--- config.mk ---
export PLATFORM = ihp-sg13g2
export DESIGN_NAME = uart_tx_scheduler
export DESIGN_NICKNAME = d
export VERILOG_FILES = /design/src/rtl/uart_ctrl_pkg.sv /design/src/rtl/rr_arbiter.sv /design/src/rtl/uart_tx_scheduler.sv
export SDC_FILE = /design/constraint.sdc
export NUM_CORES = 1
export LEC_CHECK = 0
export BUFFER_PORTS_ARGS = -buffer_cell sg13g2_buf_2
export CAP_MARGIN = 25
export CELL_PAD_IN_SITES_DETAIL_PLACEMENT = 0
export CELL_PAD_IN_SITES_GLOBAL_PLACEMENT = 1
export CORE_MARGIN = 20
export CORE_UTILIZATION = 35
export CTS_CLUSTER_DIAMETER = 80
export CTS_CLUSTER_SIZE = 7
export DETAILED_ROUTE_END_ITERATION = 8
export GPL_TIMING_DRIVEN = 0
export PLACE_DENSITY_LB_ADDON = 0.1
export SETUP_SLACK_MARGIN = 0.02
export SLEW_MARGIN = 25
export SYNTH_ARGS = -nofsm -noshare
export SYNTH_HDL_FRONTEND = slang
export SYNTH_SLANG_ARGS = --single-unit
--- constraint.sdc ---
create_clock -name clk -period 1.2 [get_ports clk]
set_input_delay 0.12 -clock clk [delete_from_list [all_inputs] [get_ports clk]]
set_output_delay 0.12 -clock clk [all_outputs]
set_load 0.03 [all_outputs]
--- src/rtl/uart_ctrl_pkg.sv ---
`default_nettype none
// ============================================================================
//  Module      : uart_ctrl_pkg
//  Description : Shared types and defaults for the UART TX scheduler slice.
//  Revision    : 1.0  initial release
// ============================================================================
package uart_ctrl_pkg;

  // Scheduler sequence: grant, then one state per TX strobe, then frame wait
  typedef enum logic [2:0] {
    ST_IDLE  = 3'd0,
    ST_LOAD  = 3'd1,
    ST_READY = 3'd2,
    ST_START = 3'd3,
    ST_WAIT  = 3'd4
  } state_e;

  localparam int NUM_REQ_DEFAULT      = 4;
  localparam int DATA_W_DEFAULT       = 8;
  localparam int FRAME_CYCLES_DEFAULT = 10;

endpackage : uart_ctrl_pkg
`default_nettype wire

--- src/rtl/rr_arbiter.sv ---
`default_nettype none
// ============================================================================
//  Module      : rr_arbiter
//  Description : Combinational round-robin pick. Returns the first set request
//                at or after the pointer, wrapping past NUM_REQ-1 to 0.
//  Revision    : 1.0  initial release
// ============================================================================
module rr_arbiter #(
  parameter int NUM_REQ = 4,
  parameter int PTR_W   = $clog2(NUM_REQ)
) (
  input  logic [NUM_REQ-1:0] req,
  input  logic [PTR_W-1:0]   pointer,
  output logic [NUM_REQ-1:0] grant,
  output logic [PTR_W-1:0]   grant_idx,
  output logic               any_req
);

  // One extra bit so pointer+offset never overflows before the wrap
  logic [PTR_W:0]   w_sum;
  logic [PTR_W-1:0] w_idx;

  // Scan requesters in rotated order; the first hit wins
  always_comb begin
    grant     = '0;
    grant_idx = '0;
    any_req   = 1'b0;
    w_sum     = '0;
    w_idx     = '0;
    for (int off = 0; off < NUM_REQ; off++) begin
      w_sum = {1'b0, pointer} + (PTR_W+1)'(off);
      if (w_sum >= (PTR_W+1)'(NUM_REQ)) begin
        w_sum = w_sum - (PTR_W+1)'(NUM_REQ);
      end
      w_idx = w_sum[PTR_W-1:0];
      if (!any_req && req[w_idx]) begin
        any_req      = 1'b1;
        grant[w_idx] = 1'b1;
        grant_idx    = w_idx;
      end
    end
  end

endmodule : rr_arbiter
`default_nettype wire

--- src/rtl/uart_tx_scheduler.sv ---
`default_nettype none
// ============================================================================
//  Module      : uart_tx_scheduler
//  Description : Round-robin sharing of one UART TX block among NUM_REQ byte
//                requesters. Latches the winning byte, issues the load /
//                byte-ready / start strobes and holds off further grants
//                until the frame has shifted out.
//  Revision    : 1.0  initial release
// ============================================================================
module uart_tx_scheduler
  import uart_ctrl_pkg::*;
#(
  parameter int NUM_REQ      = NUM_REQ_DEFAULT,
  parameter int DATA_W       = DATA_W_DEFAULT,
  parameter int FRAME_CYCLES = FRAME_CYCLES_DEFAULT
) (
  input  logic                        clk,
  input  logic                        reset,
  input  logic [NUM_REQ-1:0]          req,
  input  logic [NUM_REQ*DATA_W-1:0]   req_data,
  output logic [NUM_REQ-1:0]          ack,
  output logic                        busy,
  output logic [$clog2(NUM_REQ)-1:0]  grant_id,
  output logic [DATA_W-1:0]           data_bus,
  output logic                        load_XMT_register,
  output logic                        Byte_ready,
  output logic                        T_byte
);

  localparam int ID_W  = $clog2(NUM_REQ);
  localparam int CNT_W = $clog2(FRAME_CYCLES + 1);

  state_e             state_q, state_d;
  logic [ID_W-1:0]    ptr_q, ptr_d;
  logic [CNT_W-1:0]   cnt_q, cnt_d;
  logic [ID_W-1:0]    grant_id_q, grant_id_d;
  logic [DATA_W-1:0]  data_q, data_d;
  logic [NUM_REQ-1:0] ack_q, ack_d;
  logic               busy_q, busy_d;
  logic               load_q, load_d;
  logic               ready_q, ready_d;
  logic               tbyte_q, tbyte_d;

  logic [NUM_REQ-1:0] w_arb_grant;
  logic [ID_W-1:0]    w_arb_idx;
  logic               w_any_req;

  rr_arbiter #(
    .NUM_REQ (NUM_REQ),
    .PTR_W   (ID_W)
  ) u_rr_arbiter (
    .req       (req),
    .pointer   (ptr_q),
    .grant     (w_arb_grant),
    .grant_idx (w_arb_idx),
    .any_req   (w_any_req)
  );

  // State and output registers; reset abandons any frame in flight
  always_ff @(posedge clk or negedge reset) begin
    if (!reset) begin
      state_q    <= ST_IDLE;
      ptr_q      <= '0;
      cnt_q      <= '0;
      grant_id_q <= '0;
      data_q     <= '0;
      ack_q      <= '0;
      busy_q     <= 1'b0;
      load_q     <= 1'b0;
      ready_q    <= 1'b0;
      tbyte_q    <= 1'b0;
    end else begin
      state_q    <= state_d;
      ptr_q      <= ptr_d;
      cnt_q      <= cnt_d;
      grant_id_q <= grant_id_d;
      data_q     <= data_d;
      ack_q      <= ack_d;
      busy_q     <= busy_d;
      load_q     <= load_d;
      ready_q    <= ready_d;
      tbyte_q    <= tbyte_d;
    end
  end

  // Next-state logic; strobes are registered so each lands one clk after its state
  always_comb begin
    state_d    = state_q;
    ptr_d      = ptr_q;
    cnt_d      = cnt_q;
    grant_id_d = grant_id_q;
    data_d     = data_q;
    busy_d     = busy_q;
    ack_d      = '0;
    load_d     = 1'b0;
    ready_d    = 1'b0;
    tbyte_d    = 1'b0;
    case (state_q)
      ST_IDLE: begin
        if (w_any_req) begin
          grant_id_d = w_arb_idx;
          for (int i = 0; i < NUM_REQ; i++) begin
            if (w_arb_idx == ID_W'(i)) begin
              data_d = req_data[i*DATA_W +: DATA_W];
            end
          end
          ack_d   = w_arb_grant;
          busy_d  = 1'b1;
          state_d = ST_LOAD;
        end
      end
      ST_LOAD: begin
        load_d  = 1'b1;
        state_d = ST_READY;
      end
      ST_READY: begin
        ready_d = 1'b1;
        state_d = ST_START;
      end
      ST_START: begin
        tbyte_d = 1'b1;
        cnt_d   = CNT_W'(FRAME_CYCLES - 1);
        state_d = ST_WAIT;
      end
      ST_WAIT: begin
        if (cnt_q == '0) begin
          busy_d  = 1'b0;
          ptr_d   = (grant_id_q == ID_W'(NUM_REQ - 1)) ? '0 : grant_id_q + 1'b1;
          state_d = ST_IDLE;
        end else begin
          cnt_d = cnt_q - 1'b1;
        end
      end
      default: begin
        state_d = ST_IDLE;
      end
    endcase
  end

  assign ack               = ack_q;
  assign busy              = busy_q;
  assign grant_id          = grant_id_q;
  assign data_bus          = data_q;
  assign load_XMT_register = load_q;
  assign Byte_ready        = ready_q;
  assign T_byte            = tbyte_q;

endmodule : uart_tx_scheduler
`default_nettype wire

Yosys cells after proc, flatten, opt, wreduce, memory -nomap -nowiden

Cells that the tools add are included.

Output and inout port bits: 18
Register bits after elaboration: 27
Logic and storage cells: 117
Input bits: 38

Bitwise operators: 3
Magnitude comparators: 12
Equality and inequality tests: 11
Reductions and logical operators: 22
Add/sub/neg operators: 9
Mux-type cells: 50

Operators with widths:

| cell                | number |
|---|---|
| $mux 8              | 4 |
| $mux 4              | 7 |
| $mux 2              | 9 |
| $mux 1              | 17 |
| $pmux 3 s5          | 1 |
| $lt 2x3->1 const B  | 4 |
| $or 4x4->4          | 3 |
| $ge 3x3->1 const B  | 3 |
| $bmux 1 s2          | 4 |
| $demux 1 s2         | 4 |
| $ge 2x1->1 const B  | 4 |
| $pmux 4 s2          | 1 |
| $reduce_and 2->1    | 4 |
| $sub 2x1->2 const B | 4 |
| $logic_and 1x1->1   | 7 |
| $add 2x2->3 const B | 2 |
| $eq 2x2->1 const B  | 3 |
| $eq 3x2->1 const B  | 2 |
| $mux 3              | 2 |
| $reduce_and 3->1    | 2 |
| $logic_not 4->1     | 1 |
| $ne 2x2->1 const B  | 2 |
| $reduce_bool 2->1   | 2 |
| $reduce_bool 4->1   | 1 |
| 12 further kinds    | 14 |

Logic depth before layout (Yosys ltp)

Gate-level depths: netlist (run 1).

Depth after elaboration: 19
Gate-level depth with buffers: 8
Mapped depth without buffers: 6

Modules after synthesis

Synthesis (run 1) repeated with hierarchy kept, for this count alone.

Cells, all modules: 128
Area total of the unflattened synthesis: 2659.9 µm²

Modules (own cells, without submodules):

| module            | cells each | area each (µm²) | instances | seq. area each (µm²) |
|---|---|---|---|---|
| uart_tx_scheduler | 96         | 2347.8          | 1         | 1322.7 |
| rr_arbiter        | 32         | 312.1           | 1         | 0.0 |

Worst setup path after synthesis (run 1)

Ideal clock, no wire load.

Path type: flip-flop to flip-flop
From: reg ptr_q[1]
To: reg data_q[0], in the netlist data_bus[0]
Path buffers: 2
Setup time: 0.120 ns
Slack: 0.064 ns
Required time: 1.080 ns
Period minus slack after synthesis: 1.136 ns
Cell stages (with the launch flop): 8
Arrival: 1.016 ns
Path through: dfrbpq_1 mux2_1 a221oi_1 buf_8 buf_16 mux2_1 nand2b_2 nand2_2

Word-level cells in the longest chain between the ends: 18
Elaborated cells on any way between the ends: 46
Those cells by class: add/sub: 7; order compare: 4; eq/ne: 3; mux: 23; reduce/logical: 9

RTL lines:

| element                                              | line                    | RTL |
|---|---|---|
| start, declared                                      | uart_tx_scheduler.sv:34 | `logic [ID_W-1:0] ptr_q, ptr_d;` |
| start signal, assigned                               | uart_tx_scheduler.sv:74 | `ptr_q <= ptr_d;` |
| branches (longest 18 deep; another with $add 2x1->3) | --                      |  |
| end signal, assigned                                 | uart_tx_scheduler.sv:77 | `data_q <= data_d;` |
| end, declared                                        | uart_tx_scheduler.sv:37 | `logic [DATA_W-1:0] data_q, data_d;` |

Parallel ways; which one is timed is not known. The select of a mux whose other input is x is not followed.
A chain may end at the register's enable or synchronous reset.

Worst setup path in the final report (run 1)

From: reg ptr_q[1]
To: reg data_q[2], in the netlist data_bus[2]

The elaborated chain is that of the path after synthesis.

==> flow_summary.toml, run 1 <==
[timing]
fin_ws_ns = -0.0518
clock_skew_ns = 0.00255
fin_setup_tns_ns = -0.303
finalHoldViolations = 0
tightest_slew_ns = 0.241
rsz0062_at_grt = "yes"
period_minus_slack_ns = 1.25
drv_slew = 0
timing.slew.headroom_pct = 90.4
holdWs_ns = 0.117
post-route-period-util_pct = 104
max_freq_mhz = 799
setup_viol = 7
drv_fanout = 0

[clocking]
htree_levels = 2
clockBufferDepth = 2
insertion_delay_ns = 0.20
cts_buffers = 5
cts.sinks = 27
hold_buffers = 0
clkTransAtPathRegs_ns = 0.05
root_buffer = "buf_4"
cts_tree = "done"

[floorplan]
taps = 0
die_height_um = 127
ios = 56
std_cell_rows = 22
dieArea_um2 = 16000
initial_core_util_pct = 36.5
fp.dieW_um = 127
coreArea_um2 = 7190

[setup_path]
end_kind = "register"
critPathMaxFanout = 8
arrival_ns = 1.34
cp-start-kind = "register"
required_ns = 1.29
path_class = "register to register"

[routing]
drt-initial-drc-count = 44
num_vias = 1208
drc = 0
wl_per_cell_um = 27.9
antenna_left = 0
drtPass1Iterations = 4
drt-total-wl_um = 5940
via_per_inst = 5.67

[synth]
synth.avg_cell_area_um2 = 18.8
synth_area_um2 = 2630
yosys_warnings = 1
synth-seq-cells = 27
syn_inst = 140
ys_seq_area_share_pct = 50.4
synth.distinct_cells = 26
syn-num-nets = 178

[layout]
diodes = 0
fill_cells = 429
synthToLayoutAreaGrowth_pct = 28.6
finalInstanceArea_um2 = 3380
nets = 252
post-route-util_pct = 47.0
layout-drive-gt1-share_pct = 41.8

[power]
p_leak_nw = 260
p_per_area_nw_per_um2 = 1110
irDropWorstVdd_uv = 6680

[flow_run]
max-cap-violations = 0

[grt]
grt_usage_pct = 5.32
grt_use_metal3_pct = 8.26
grt_pass1_wl_um = 9140
metal4_usage_pct = 0
grt_pass1_vias = 1320
grt_max_degree = 9
grt.busiest_layer = "Metal2"
gr-total-overflow = 0
antenna_found_initial = 0
metal2_usage_pct = 13.7

[placement]
pre_cts_ws_ns = -0.636
io_buffer_count = 55
place_area_um2 = 3180
place_congestion = 0.573
place_hpwl_um = 4800

[status]
run_status = "finished, violations left"
violations = "setup timing"

[hold_path]
min_path_type = "input pin to register"
==> timing repair <==
action	CTS	global route
gates resized for setup	9	3
pin swaps	2	3
setup buffers	4	0
hold endpoints to repair	0	0
setup endpoints to repair	13	14
==> registers in the layout, summed over array words and instances (netlist names) <==
register,count
ptr_q,2
T_byte,1
state_q,3
data_bus,8
ack,4
cnt_q,4
grant_id,2
load_XMT_register,1
Byte_ready,1
busy,1
==> cell usage after synthesis <==
library cell  instances  share of area [%]
nor4_1                2               0.83
nor2_2                1               0.41
buf_1                 1               0.28
nand3b_1              1               0.48
o21ai_1               6                2.1
or2_1                 2               0.69
and2_1                2               0.69
a21oi_1               4                1.4
nand2b_2              8                4.4
mux2_1               17                 12
buf_8                 1               0.90
nand2_2              10                4.1
a22oi_1              10                4.1
a221oi_1              3                1.7
nand2b_1              8                2.8
dfrbpq_1             27                 50
nor3_2                1               0.62
and3_1                1               0.48
nand2_1               9                2.5
nor2b_1               2               0.69
buf_16                1                1.7
nor3_1                5                1.7
nor2_1                8                2.2
inv_1                 8                1.7
xor2_1                1               0.55
nor4_2                1               0.83
==> critical path, cell delays in order (launching register included) <==
cell and delay (ns):
dfrbpq_2 0.20, mux2_1 0.16, a221oi_1 0.21, buf_8 0.13, buf_16 0.08, buf_16 0.07
buf_16 0.07, mux2_1 0.16, nand2b_2 0.04, nand2_2 0.04
==> kinds of logic after synthesis <==
| family | count (synthesis) | share of synthesized area [%] |
|---|---|---|
| compound gates | 23 | 9.25 |
| xor+xnor | 1 | 0.553 |
| buf+inv | 11 | 4.56 |
| flops | 27 | 50.4 |
| mux | 17 | 11.8 |
| simple gates | 61 | 23.5 |
==> stage by stage <==
stage	cells	power, mW
final	213	3.76
after global routing	213	3.98
after CTS	213	3.80
after detailed placement	203	3.33
after global placement	195	3.26
after floorplan	140	2.86
==> final timing paths <==
path                           from  slack, ns     endpoint  depth (start not counted)
min                          req[0]       0.12       ack[0]                          2
min in group asynchronous     reset       0.25  data_bus[6]                          2
max                        ptr_q[1]      -0.05  data_bus[2]                          9
max reg2reg                ptr_q[1]      -0.05  data_bus[2]                          9
max in group asynchronous     reset       0.53       ack[1]                          3
min reg2reg                    busy       0.30         busy                          2
==> cell usage in the layout (no fill, tap or decap) <==
cell and count:
buf_2 56, dfrbpq_1 26, mux2_1 17, nand2_2 11, a22oi_1 10, buf_1 10
inv_1 9, nand2_1 8, nand2b_1 8, nand2b_2 8, nor2_1 7, o21ai_1 6
nor3_1 5, buf_4 5, a21oi_1 4, a221oi_1 3, buf_16 3, and2_1 2
nor2b_1 2, or2_1 2, nor4_1 2, nor2_2 2, buf_8 1, nor3_2 1
and3_1 1, nor4_2 1, xor2_1 1, nand3b_1 1, dfrbpq_2 1
==> power breakdown <==
part / switching [mW] / internal [mW]
clock: 0.194 / 0.157
combinational: 0.782 / 0.763
sequential: 0.161 / 1.70
total: 1.14 / 2.62
==> layer usage <==
metal / part of all wire, % / routed length, um
Metal5: 0 / 0
Metal4: 1.3 / 79
Metal3: 43 / 2550
Metal2: 56 / 3310
==> cell type report <==
type	instances	area [um2]	area share [%]
Inverter	8	43.5	1.29
Sequential cell	27	1320	39.2
Clock buffer	5	72.6	2.15
Clock inverter	1	5.44	0.161
Multi-Input combinational cell	102	1190	35.2
Buffer	3	76.2	2.26
Timing Repair Buffer	67	664	19.7
Power figures use the tool's default switching activity.
==> inputs of run 2 (changes only) <==
--- a/config.mk
+++ b/config.mk
@@ -5,6 +5,7 @@
 export SDC_FILE = /design/constraint.sdc
 export NUM_CORES = 1
 export LEC_CHECK = 0
+export ABC_AREA = 1
 export BUFFER_PORTS_ARGS = -buffer_cell sg13g2_buf_2
 export CAP_MARGIN = 25
 export CELL_PAD_IN_SITES_DETAIL_PLACEMENT = 0
==> run 2 against run 1 <==
The flow still finishes with violations (setup timing). Area after synthesis grew 17%. Largest cell class is now multi-input gates. Clock skew increased by 0.0027 ns. Non-clock buffer count rose by 38. Worst setup slack worse by 0.32 ns. Via count up 43%. Die area increased by 11%. Final cell count is 65% higher. Critical path depth up 7.
==> flow_summary.toml, run 2 <==
[timing]
period_minus_slack_ns = 1.57
finalHoldViolations = 0
fin_ws_ns = -0.372
tightest_slew_ns = 0.235
drv_fanout = 0
post-route-period-util_pct = 131
clock_skew_ns = 0.00529
timing.slew.headroom_pct = 90.6
max_freq_mhz = 636
drv_slew = 0
rsz0062_at_grt = "yes"
setup_viol = 15

[routing]
drc = 0
antenna_left = 0
dr_wl_metal3_um = 2970
top_layer_used = "Metal4"
via_per_inst = 4.92
drt-initial-drc-count = 84
drtPass1Iterations = 4
drt-total-wl_um = 7040
dr_wl_metal4_um = 225
wl_per_cell_um = 20.0
num_vias = 1726
wl_metal2_um = 3840

[hold_path]
hp-start = "req_data[25]"
min_path_type = "input pin to register"

[setup_path]
rr_startpoint = "ptr_q[0]"
critPathMaxFanout = 8
required_ns = 1.29
cp-startpoint = "ptr_q[0]"
cp-start-kind = "register"
critPathMaxStageDelay_ns = 0.21
cp_slowest_cell = "dfrbpq_2"
path_class = "register to register"
path_buf_inv = 5
path_cells = "buf_8 > buf_16 > xor2_1 > nand2_2 > buf_2 > a21oi_2 > nand2b_2 > nor2_2 > buf_2 > nand2_2 > buf_8 > nand2_2 > nand3_1 > nand2_1 > nand2_1 > nand2_1"
cpLargestDelayFamily = "simple AND/OR/NAND/NOR gates"
end_kind = "register"
arrival_ns = 1.66

[placement]
place.detailed.instances = 311
pre_cts_ws_ns = -0.804
io_buffer_count = 55
place_congestion = 0.526
place_hpwl_um = 5320
place_area_um2 = 3670

[synth]
synth_ff_type = "dfrbpq_1"
synth_area_um2 = 3060
synth.distinct_cells = 25
synthTopCellsByCount = "nand2_1, inv_1, dfrbpq_1"
synth_area_leaders = "dfrbpq_1, nand2_1, inv_1"
syn-num-nets = 279
synth-seq-cells = 27
syn_inst = 241
synth_top_cell_by_area = "dfrbpq_1"
synth.avg_cell_area_um2 = 12.7
ys_seq_area_share_pct = 43.2
synth_top_cell_area_share_pct = 43.2
yosys_warnings = 1
yosysMostFrequentCell = "nand2_1"

[floorplan]
die_height_um = 134
ios = 56
initial_core_util_pct = 36.3
std_cell_rows = 24
taps = 0
coreArea_um2 = 8450
fp.dieW_um = 134
dieArea_um2 = 17800

[clocking]
insertion_delay_ns = 0.20
clkTransAtPathRegs_ns = 0.05
root_buffer = "buf_4"
clockBufferDepth = 2
cts_buffers = 5
cts.sinks = 27
cts_tree = "done"
hold_buffers = 0
htree_levels = 2

[grt]
grt_max_degree = 9
antenna_found_initial = 0
gr-total-overflow = 0
grt_pass1_wl_um = 11100
grt_pass1_vias = 1720
grt_usage_pct = 5.64

[layout]
synthToLayoutAreaGrowth_pct = 42.3
layout-drive-gt1-share_pct = 34.5
diodes = 0
largest_reg_flops = 8
layoutNonFillerInstCount = 351
final_common_cell = "buf_2"
finalInstanceArea_um2 = 4360
final_cell_mix = "buf_2, nand2_1, inv_1, buf_1, dfrbpq_1"
nets = 388

[flow_run]
max-cap-violations = 0

[status]
violations = "setup timing"
run_status = "finished, violations left"
run 2: timing repair:
item,CTS,global route
gates cloned,0,0
setup buffers,29,10
pin swaps,14,7
gates resized for setup,49,21
setup endpoints to repair,15,16
run 2: worst paths after layout:
path / depth (start not counted) / slack [ns] / end
hold reg to reg: 1 / 0.29 / load_XMT_register
max in group asynchronous: 3 / 0.72 / ack[1]
setup reg to reg: 16 / -0.37 / data_bus[3]
hold / removal: 5 / 0.17 / data_bus[1]
setup / recovery: 16 / -0.37 / data_bus[3]
min in group asynchronous: 3 / 0.37 / data_bus[2]
run 2: layer usage:
metal   GRT usage (%)  vias to the layer above
Metal1              -                      991
Metal2           15.0                      704
Metal3           8.46                       31
Metal4              0                        0
Metal5              0                        -
run 2: area by class of cell:
type / instances / area [um2]
buffer: 4 / 78.0
clock buffer: 7 / 87.1
clock inverter: 1 / 5.44
fill: 547 / 4090
inverter: 43 / 250
multi-input combinational: 165 / 1510
sequential: 27 / 1320
timing repair buffer: 104 / 1110
run 2: worst reg2reg max path: cells and delay by family (launching register included):
family                    cells  stage delay, ns
AOI/OAI and AO/OA             1            0.05
xor gates and xnor gates      1            0.11
buffers and inverters         5            0.46
DFF                           1            0.21
and+or+nand+nor               9            0.64
run 2: cells by family after synthesis:
group           after synthesis  share of synthesized area, %
compound gates               29                          8.70
xor+xnor                      3                          1.42
simple gates                133                          35.4
flops                        27                          43.2
buf+inv                      49                          11.3
run 2: stage by stage:
stage	hold slack [ns]	TNS, ns	utilization (%)
after detailed placement	0.270	-8.18	43.5
after global routing	0.173	-5.92	51.6
final	0.167	-4.08	51.6
after global placement	0.271	-2.57	42.2
after floorplan	0.217	-0.303	-
after CTS	0.162	-3.30	50.2
Power of run 2 is left out: the tool's default activity adds up to more than one toggle a clock period on the data nets, which glitch-free logic cannot reach.
